`src/rtl/conv_paralelo.sv`:
```
//-----------------------------------------------------------------------------
// conv_paralelo
//
// Receive-side byte-to-parallel converter. Reassembles an incoming byte
// stream into 32-, 16- or 8-bit words, selected by the PIPE-style PCLK code.
// The transmitter sends the most-significant byte first, so the first byte of
// a word ends up in the MS byte of the selected width. The result is
// right-aligned on a 32-bit bus, and any unused upper bits are zero.
//
// Ports:
//   CLK        byte clock; all logic runs on the rising edge
//   RST        asynchronous active-high reset
//   ENB        block enable; when low, input is ignored and a partial word is
//              dropped silently
//   PCLK[1:0]  width select: 00 = 4 bytes, 01 = 2 bytes, 10 = 1 byte,
//              11 = reserved
//   in_valid   'in' carries a valid byte this cycle
//   in[7:0]    incoming byte
//   out[31:0]  last completed word; holds until the next completion
//   valid_out  one-cycle pulse: 'out' was just updated with a complete word
//   err        one-cycle pulse: partial word aborted by a width change, or a
//              byte arrived with the reserved PCLK code
//   err_cnt    (only with CONV_ERR_CNT_EN) saturating count of err pulses
//
// Handshake: a byte is accepted on a rising edge where ENB=1 and in_valid=1.
// There is no backpressure. valid_out is a single-cycle strobe that follows
// the edge on which the last byte of a word is sampled.
//
// Optional feature macro: CONV_ERR_CNT_EN adds the 8-bit err_cnt output.
//-----------------------------------------------------------------------------
`timescale 1ns/1ps

module conv_paralelo #(
    parameter int BYTE_W = 8,
    parameter int OUT_W  = 32
) (
    input  logic              CLK,
    input  logic              RST,
    input  logic              ENB,
    input  logic [1:0]        PCLK,
    input  logic              in_valid,
    input  logic [BYTE_W-1:0] in,
    output logic [OUT_W-1:0]  out,
    output logic              valid_out,
    output logic              err
`ifdef CONV_ERR_CNT_EN
    ,
    output logic [7:0]        err_cnt
`endif
);

    localparam logic [1:0] W32  = 2'b00;
    localparam logic [1:0] W16  = 2'b01;
    localparam logic [1:0] W8   = 2'b10;
    localparam logic [1:0] RSVD = 2'b11;

    typedef enum logic {
        IDLE    = 1'b0,
        COLLECT = 1'b1
    } state_t;

    state_t                    state, state_next;
    logic [2:0]                cnt, cnt_next;
    logic [1:0]                width, width_next;
    // Holds the bytes received so far, right-aligned. It is cleared whenever a
    // word starts, so {sr, in} is already the zero-extended word at completion.
    logic [OUT_W-BYTE_W-1:0]   sr, sr_next;
    logic [OUT_W-1:0]          out_next;
    logic                      valid_next;
    logic                      err_next;
    logic                      start;
    logic [2:0]                cnt_inc;

    function automatic logic [2:0] bytes_for(input logic [1:0] w);
        case (w)
            W32:     bytes_for = 3'd4;
            W16:     bytes_for = 3'd2;
            default: bytes_for = 3'd1;
        endcase
    endfunction

    assign cnt_inc = cnt + 3'd1;

    always_comb begin
        state_next = state;
        cnt_next   = cnt;
        width_next = width;
        sr_next    = sr;
        out_next   = out;
        valid_next = 1'b0;
        err_next   = 1'b0;
        start      = 1'b0;

        if (!ENB) begin
            state_next = IDLE;
            cnt_next   = 3'd0;
        end else begin
            case (state)
                IDLE: begin
                    if (in_valid) begin
                        if (PCLK == RSVD) err_next = 1'b1;
                        else              start    = 1'b1;
                    end
                end
                COLLECT: begin
                    // The latched width is never RSVD, so a reserved code also
                    // lands here and aborts the partial word.
                    if (PCLK != width) begin
                        err_next   = 1'b1;
                        state_next = IDLE;
                        cnt_next   = 3'd0;
                        if (in_valid && (PCLK != RSVD)) start = 1'b1;
                    end else if (in_valid) begin
                        if (cnt_inc == bytes_for(width)) begin
                            out_next   = {sr, in};
                            valid_next = 1'b1;
                            state_next = IDLE;
                            cnt_next   = 3'd0;
                        end else begin
                            sr_next  = {sr[OUT_W-2*BYTE_W-1:0], in};
                            cnt_next = cnt_inc;
                        end
                    end
                end
                default: begin
                    state_next = IDLE;
                    cnt_next   = 3'd0;
                end
            endcase

            // First byte of a new word, either from IDLE or right after an
            // abort caused by a width change.
            if (start) begin
                width_next = PCLK;
                if (PCLK == W8) begin
                    out_next   = {{(OUT_W-BYTE_W){1'b0}}, in};
                    valid_next = 1'b1;
                    state_next = IDLE;
                    cnt_next   = 3'd0;
                end else begin
                    sr_next    = {{(OUT_W-2*BYTE_W){1'b0}}, in};
                    cnt_next   = 3'd1;
                    state_next = COLLECT;
                end
            end
        end
    end

    always_ff @(posedge CLK or posedge RST) begin
        if (RST) begin
            state     <= IDLE;
            cnt       <= 3'd0;
            width     <= W32;
            sr        <= '0;
            out       <= '0;
            valid_out <= 1'b0;
            err       <= 1'b0;
        end else begin
            state     <= state_next;
            cnt       <= cnt_next;
            width     <= width_next;
            sr        <= sr_next;
            out       <= out_next;
            valid_out <= valid_next;
            err       <= err_next;
        end
    end

`ifdef CONV_ERR_CNT_EN
    // Counts on the same edge that raises err and saturates at 8'hFF. ENB has
    // no effect on it.
    always_ff @(posedge CLK or posedge RST) begin
        if (RST) begin
            err_cnt <= 8'd0;
        end else if (err_next && (err_cnt != 8'hFF)) begin
            err_cnt <= err_cnt + 8'd1;
        end
    end
`endif

endmodule

```
`config.mk`:
```
export PLATFORM = ihp-sg13g2
export DESIGN_NAME = conv_paralelo
export DESIGN_NICKNAME = d
export VERILOG_FILES = /design/src/rtl/conv_paralelo.sv
export SDC_FILE = /design/constraint.sdc
export NUM_CORES = 1
export LEC_CHECK = 0
export BUFFER_PORTS_ARGS = -buffer_cell sg13g2_buf_2
export CORE_MARGIN = 20
export CORE_UTILIZATION = 33
export DETAILED_ROUTE_END_ITERATION = 16
export SLEW_MARGIN = 30
export SYNTH_ARGS = -nofsm -noshare
export SYNTH_HDL_FRONTEND = slang
export SYNTH_SLANG_ARGS = --single-unit
```
`constraint.sdc`:
```
create_clock -name CLK -period 2.9 [get_ports CLK]
set_input_delay 0.145 -clock CLK [delete_from_list [all_inputs] [get_ports CLK]]
set_output_delay 0.145 -clock CLK [all_outputs]
set_load 0.01 [all_outputs]
```
* Word-level counts from Yosys, hierarchy flattened
Index checks and enable logic that the tools add are counted.
** Word-level totals
- Output and inout bits :: 34
- Word-level logic and storage cells :: 70
- Bits in registers :: 64
- Input port bits :: 14
** Operators by class
- $add $sub $neg :: 1
- Bitwise logic cells :: 1
- Reductions and logical operators :: 4
- Mux-type cells :: 49
- Eq/ne operators :: 8
** Operators with widths (number)
- $mux W32 :: 6
- $mux W24 :: 6
- $mux W3 :: 10
- $mux W1 :: 24
- $pmux W3 S2 :: 1
- $eq A2 B2 Y1 const B :: 2
- $ne A4 B1 Y1 const B :: 1
- $pmux W1 S2 :: 2
- $reduce_and A2 Y1 :: 2
- $add A3 B1 Y3 const B :: 1
- $eq A3 B3 Y1 :: 1
- $ne A3 B1 Y1 const B :: 1
- $eq A2 B1 Y1 const B :: 1
- $logic_not A2 Y1 :: 1
- $ne A2 B2 Y1 :: 1
- $ne A2 B2 Y1 const B :: 1
- $logic_and A1 B1 Y1 :: 1
- $not A1 Y1 :: 1

* Depth between registers and ports, before layout
Gate-level depths: netlist of run 1.
- Depth after elaboration :: 14
- Mapped depth :: 8
- Depth with buffers taken out :: 5

* Worst setup path before layout of run 1
OpenSTA, ideal clock, no wires.
- Path type :: register to register
- Start :: register width[0]
- End :: register out[0]
- Cell stages (with the launch flop) :: 7
- Path buffers :: 1
- Data arrival time :: 1.135 ns
- Path slack :: 1.643 ns
- Clock period less this slack :: 1.257 ns
- Required time :: 2.778 ns
- Setup time :: 0.122 ns
- Cell sequence :: dfrbpq_1 xnor2_1 nand3_1 or3_1 a21oi_2 buf_8 mux2_1
** On the way
- Longest elaborated chain between the ends :: 13
- Elaborated cells on any way between the ends :: 18
- Those cells by class :: eq/ne: 3; mux: 14; reduce/logical: 1
** Ends and longest elaborated chain
- start, declared :: line 64 : logic [1:0] width, width_next;
- start signal, assigned :: line 161 : width <= width_next;
- $eq A2 B1 Y1 or $logic_not A2 Y1 (tied branches) :: line 75 : case (w)
- $pmux W3 S2 :: line 75
- $mux W3 :: line 113 : end else if (in_valid) begin
- $mux W3 :: line 108 : if (PCLK != width) begin
- $mux W3 :: line 98 : case (state)
- $mux W3 :: line 94 : if (!ENB) begin
- $eq A3 B3 Y1 :: line 114 : if (cnt_inc == bytes_for(width)) begin
- $mux W32 :: line 114
- $mux W32 :: line 113
- $mux W32 :: line 108
- $mux W32 :: line 98
- $mux W32 :: line 135 : if (PCLK == W8) begin
- $mux W32 (*) :: line 133 : if (start) begin
- end signal, assigned :: line 163 : out <= out_next;
- end, declared :: line 43 : output logic [OUT_W-1:0] out,
Mark *: on every way between the ends. The rest lies on a longest branch, timed or not. The select of a mux whose other input is x is not followed.
A chain may end at the register's enable or synchronous reset.

* Worst setup path in the final report of run 1
- Start :: register width[1]
- End :: register out[3]
The elaborated chain is that of the path after synthesis.

==> impl_metrics.csv, run 1 <==
group,metric,value,unit
floorplanning,chipHeight,168.9,µm
clock_tree,cts_tree,"built",
hold_path,hold_depth,2,
critical_path,startpoint_type,"flip-flop",
critical_path,crit_chain,"buf_1, nor2b_1, a22oi_1, or3_1, a21oi_2, buf_1, buf_1, mux2_1",
critical_path,cp.required,3.11,ns
timing,slew_violations,0,
hold_path,hold_path.class,"in2reg",
power,p_leak,632.7,nW
critical_path,crit_fanout,8,
grt,grt_max_degree,17,
synthesis,synth_seq_cells,64,
timing,fin_crit,1.810,ns
clock_tree,cts_max_path_buffers,2,
timing,clock_skew,0.004362,ns
detailed_routing,drc,0,
critical_path,critPathKind,"reg2reg",
critical_path,crit_cells,8,
critical_path,setup.worst_path.end_class,"flip-flop",
critical_path,arrival,2.02,ns
floorplanning,die_w,168.9,µm
power,powerDensity,340.5,nW/µm²
timing,max_freq,0.5526,GHz
clock_tree,cts_max_level,4,
detailed_routing,vias,2378,
grt,grt_pass1_vias,2491,
grt,grt_usage,4.945,%
timing,finalCritPeriodShare,62.41,%
detailed_routing,drtAntennaViolNets,0,
critical_path,crit_path_top_delay_cell,"buf_1",
synthesis,synth_area,5483,µm²
place,dpl.hpwl,7638,µm
finish,multi_input_area,1885,µm²
status,violations,"max-fanout violations",
timing,drv_fanout,1,
timing,hold_viol,0,
finish,fin_nets,416,
grt,overflow,0,
place,numPortBuffers,47,
power,ir_drop,0.002592,V
timing,worst_pin_slew,0.5563,ns
finish,seq_area,3135,µm²
floorplanning,num_rows,33,
hold_path,worstHoldEndpoint,"sr[6]",
clock_tree,clk_pin_slew,0.03,ns
place,gp_congestion,0.4972,
detailed_routing,vias_per_cell,5.945,
finish,post-route-util,40.15,%
critical_path,reg2reg_depth,8,
floorplanning,core-area,16050,µm²
critical_path,rrSetupSlack,1.09,ns
synthesis,synth.distinct_cells,30,
floorplanning,ios,48,
timing,rsz0062_at_grt,"no",
clock_tree,cts_inserted_buffers,17,
critical_path,critical_path_buf_inv_count,3,
floorplanning,n_tap_cell,0,
finish,drive_gt1_share,16.50,%
detailed_routing,wl,9964,µm
finish,diodes,0,
floorplanning,start_util,34.17,%
grt,grt_pass1_wl,15650,µm
critical_path,critPathTopFamily,"buffers and inverters",
synthesis,ys_seq_area_share,57.18,%
finish,area_growth_syn_to_layout,17.50,%
critical_path,max_stage_delay,0.25,ns
detailed_routing,routedWlPerCell,24.91,µm
clock_tree,clk_latency,0.33,ns
clock_tree,root_buffer,"buf_4",
critical_path,worst_path_most_repeated_cell,"buf_1",
critical_path,rr_endpoint,"out[3]",
timing,setup_violations,0,
hold_path,hp-start,"in[6]",
synthesis,synthCells,318,
detailed_routing,drt-initial-drc-count,134,
detailed_routing,first_pass_iters,4,
job,cap_viol_max_count,0,
critical_path,r2r-start,"width[1]",
floorplanning,dieArea,28530,µm²
status,outcome,"finished, violations left",
timing,fin_setup_tns,0,ns
synthesis,syn_avg_cell_area,17.24,µm²
synthesis,synth_nets,332,
finish,nFillCells,993,
synthesis,yosysWarnings,1,
clock_tree,clock_sinks,64,
grt,antenna_found_initial,0,
timing,slew_headroom,77.81,%
where the power goes:
group,switching [W],internal (W)
Sequential,0.0000382,0.00131
Combinational,0.000105,0.0000968
Clock,0.000228,0.000414
worst max-delay path by stage:
stage	from	end	slack [ns]
after floorplan	RST	cnt[0]	1.43
after global placement	PCLK[0]	out[3]	1.17
after detailed placement	width[1]	out[7]	1.09
after CTS	width[1]	out[3]	1.08
after global routing	width[1]	out[3]	0.98
final	width[1]	out[3]	1.09
flip-flops by register name, summed over array words and instances, names as in the netlist:
name / cells
out: 32
sr: 24
cnt: 3
err: 1
state: 1
valid_out: 1
width: 2
stage by stage:
stage	hold WS [ns]	area, µm²	std cells	power [W]	setup slack [ns]
after floorplan	0.2355	5483	318	0.001476	1.426
after global placement	0.2771	5953	377	0.001557	1.170
after detailed placement	0.2818	5953	377	0.001561	1.095
after CTS	0.003181	6345	394	0.002206	1.084
after global routing	0.001325	6443	400	0.002276	0.9806
final	0.02149	6443	400	0.002194	1.090
cell usage after synthesis, drive strengths merged:
master | instances | share of area (%)
dfrbpq | 64 | 57
inv | 49 | 4.9
o21ai | 48 | 7.9
nand2 | 30 | 4.0
buf | 21 | 3.6
mux2 | 16 | 5.3
nand3 | 16 | 2.6
nand4 | 12 | 2.4
and2 | 11 | 1.8
and3 | 10 | 2.3
nor2 | 9 | 1.2
a21oi | 5 | 0.93
a22oi | 3 | 0.59
nand3b | 3 | 0.69
nor2b | 3 | 0.50
nor3 | 3 | 0.50
a21o | 2 | 0.46
a221oi | 2 | 0.53
nor4 | 2 | 0.60
or2 | 2 | 0.33
or3 | 2 | 0.46
xnor2 | 2 | 0.53
and4 | 1 | 0.26
nand2b | 1 | 0.17
xor2 | 1 | 0.26
area by class of cell:
type	count	share of cell area [%]
flip-flops and latches	64	48.66
repair buffers	86	11.86
inverters	49	4.140
clock buffers	17	6.083
multi-input cells	184	29.26
kinds of logic after synthesis:
kind of cell | synth area share [%]
AOI/OAI and AO/OA | 10.45
xor gates and xnor gates | 0.7942
buffers and inverters | 8.438
DFF | 57.18
muxes | 5.295
and+or+nand+nor | 17.84
routing by layer:
metal	vias up	GRT usage, %	wire, µm
Metal1	1271	-	-
Metal5	-	0	0
Metal4	0	0.04819	221
Metal2	1064	11.92	5178
Metal3	43	8.232	4564
worst register-to-register path, stage delays in order, from the launching register on:
cell and delay, ns:
dfrbpq_1 0.19, buf_1 0.17, nor2b_1 0.15, a22oi_1 0.18
or3_1 0.19, a21oi_2 0.16, buf_1 0.25, buf_1 0.21
mux2_1 0.19
timing repair:
item,4_1_cts,5_1_grt
setup buffers,0,0
hold endpoints to repair,0,10
resized for setup,0,0
hold buffers,0,6
layout by cell type (no fill, tap or decap):
cell type / netlist / layout
a22oi_1: 3 / 3
a21o_1: 2 / 2
buf_4: 2 / 1
nor3_1: 3 / 3
and4_1: 1 / 1
and3_1: 10 / 10
nand2b_1: 1 / 1
mux2_1: 16 / 16
or3_1: 2 / 2
nor2b_1: 3 / 3
xor2_1: 1 / 1
nor4_1: 1 / 1
dlygate4sd3_1: 0 / 6
buf_8: 1 / 16
nand4_1: 12 / 12
dfrbpq_1: 64 / 64
buf_2: 7 / 47
o21ai_1: 48 / 48
nor2_1: 9 / 9
nand3b_1: 3 / 3
nand2_1: 30 / 30
xnor2_1: 2 / 2
or2_1: 2 / 2
nand3_1: 16 / 16
a21oi_2: 1 / 1
nor4_2: 1 / 1
buf_1: 11 / 33
a21oi_1: 4 / 4
inv_1: 49 / 49
a221oi_1: 2 / 2
and2_1: 11 / 11
No activity file was read; power rests on OpenSTA's default activity.
==> run 2, diff against run 1 <==
==> constraint.sdc (replaced) <==
create_clock -name CLK -period 1.6 [get_ports CLK]
set_input_delay 0.08 -clock CLK [delete_from_list [all_inputs] [get_ports CLK]]
set_output_delay 0.08 -clock CLK [all_outputs]
set_load 0.01 [all_outputs]
==> run 2 against run 1 <==
The run still ends with max-fanout violations unresolved. Critical path depth fell by 2. Cell area grew 3.1%. Register-to-register slack got worse by 0.95 ns. Global-route usage rose by 0.15 points. Via count is 3.7% higher. Critical path type unchanged.
==> impl_metrics.csv, run 2 (synthesized netlist as in run 1, its figures left out) <==
group,metric,value,unit
critical_path,max_stage_delay,0.29,ns
finish,fin_nets,433,
grt,grt_usage,5.091,%
status,outcome,"finished, violations left",
grt,grt_pass1_wl,16300,µm
critical_path,rrSetupSlack,0.14,ns
grt,grt_max_degree,17,
status,violations,"max-fanout violations",
timing,slew_violations,0,
clock_tree,root_buffer,"buf_4",
critical_path,setup.worst_path.end_class,"flip-flop",
finish,drive_gt1_share,17.99,%
timing,hold_viol,0,
clock_tree,cts_max_path_buffers,2,
timing,setup_slack,0.1378,ns
timing,drv_fanout,1,
grt,grt_pass1_vias,2577,
detailed_routing,vias_per_cell,5.916,
place,numPortBuffers,47,
timing,worst_pin_slew,0.3695,ns
place,dpl_cell_area,6091,µm²
place,dpl.hpwl,7994,µm
detailed_routing,routedWlPerCell,24.73,µm
finish,area_growth_syn_to_layout,21.18,%
detailed_routing,wl,10310,µm
floorplanning,chipHeight,168.9,µm
finish,diodes,0,
power,p_leak,623.0,nW
timing,rsz0062_at_grt,"no",
detailed_routing,wl_metal2,5286,µm
critical_path,r2r-start,"width[0]",
detailed_routing,first_pass_iters,4,
finish,top_register,"out",
finish,layout_common_cells,"dfrbpq_1 (64), buf_2 (53), inv_1 (49)",
hold_path,worstHoldEndpoint,"width[0]",
timing,fin_crit,1.462,ns
detailed_routing,drc,0,
critical_path,rr_endpoint,"sr[13]",
finish,post-route-util,41.41,%
grt,antenna_found_initial,0,
detailed_routing,vias,2467,
hold_path,hp-start,"PCLK[0]",
finish,stdcell_area,6644,µm²
critical_path,reg2reg_depth,6,
detailed_routing,wl_metal4,341,µm
hold_path,hold_path.class,"in2reg",
floorplanning,num_rows,33,
timing,setup_violations,0,
timing,max_freq,0.6839,GHz
finish,final_common_cell,"dfrbpq_1",
critical_path,crit_chain,"xor2_1, a22oi_1, or2_1, nand4_1, buf_1, o21ai_1",
detailed_routing,drt-initial-drc-count,143,
job,cap_viol_max_count,0,
timing,finalCritPeriodShare,91.39,%
floorplanning,die_w,168.9,µm
clock_tree,clk_pin_slew,0.03,ns
clock_tree,cts_resized,0,
finish,largest_reg_flops,32,
floorplanning,start_util,34.17,%
clock_tree,clk_latency,0.33,ns
critical_path,critPathTopFamily,"simple AND/OR/NAND/NOR gates",
power,powerDensity,602.1,nW/µm²
floorplanning,n_tap_cell,0,
place,dp_slack,0.1808,ns
finish,top_regs,"out: 32 flops, sr: 24 flops, cnt: 3 flops",
hold_path,hold_depth,3,
clock_tree,clock_sinks,64,
floorplanning,core-area,16050,µm²
critical_path,startpoint_type,"flip-flop",
floorplanning,dieArea,28530,µm²
timing,fin_setup_tns,0,ns
clock_tree,cts_tree,"built",
clock_tree,cts_inserted_buffers,17,
place,placed_cells,389,
finish,stdcell_count,417,
detailed_routing,metal3_wirelength,4684,µm
critical_path,crit_fanout,5,
floorplanning,ios,48,
critical_path,arrival,1.66,ns
power,ir_drop,0.01085,V
place,gp_congestion,0.4989,
detailed_routing,drtAntennaViolNets,0,
clock_tree,cts_max_level,4,
critical_path,critical_path_buf_inv_count,1,
timing,slew_headroom,85.26,%
grt,overflow,0,
critical_path,critPathKind,"reg2reg",
critical_path,cp.required,1.80,ns
critical_path,crit_path_top_delay_cell,"nand4_1",
timing,clock_skew,0.008745,ns
[run 2: how the worst max path moves through the flow]
stage / startpoint / to / slack, ns / cells past startpoint
finish: width[0] / sr[13] / 0.14 / 6
detailed placement: width[0] / out[23] / 0.18 / 7
global placement: width[0] / sr[18] / 0.18 / 6
CTS: width[0] / sr[22] / 0.16 / 6
global route: width[0] / sr[21] / 0.03 / 6
floorplan: RST / cnt[0] / 0.19 / 1
[run 2: worst reg2reg max path, stage by stage (launching register included)]
cell and delay [ns]:
dfrbpq_1 0.22, xor2_1 0.13, a22oi_1 0.22, or2_1 0.19, nand4_1 0.29, buf_1 0.18
o21ai_1 0.10
[run 2: final cells by class]
cell class                      count  area [µm²]
Clock buffer                       17       391.9
Fill cell                        1002        9402
Inverter                           49       266.7
Multi-Input combinational cell    184        1885
Sequential cell                    64        3135
Timing Repair Buffer              103       965.3
[run 2: power by group]
group	switching, W	internal, W
clock network	0.000418	0.000752
registers	0.0000733	0.00238
logic	0.000195	0.000187
total	0.000685	0.00331
[run 2: what timing repair did]
item,4_1_cts,5_1_grt
setup endpoints to repair,0,15
setup buffers,0,2
hold buffers,9,0
hold endpoints to repair,17,0
[run 2: routing by layer]
layer   vias to the layer above  share of wire [%]  GRT usage [%]
Metal2                     1095                 51          12.77
Metal3                       65                 45          8.110
Metal5                        -                  0              0
Metal1                     1307                  -              -
Metal4                        0                3.3        0.03213
[run 2: per-stage QoR]
step	power, W	hold slack [ns]
after floorplan	0.002675	0.1705
after global placement	0.002831	0.2740
after detailed placement	0.002840	0.2786
after CTS	0.004033	0.008705
after global routing	0.004144	0.01167
final	0.004000	0.009481
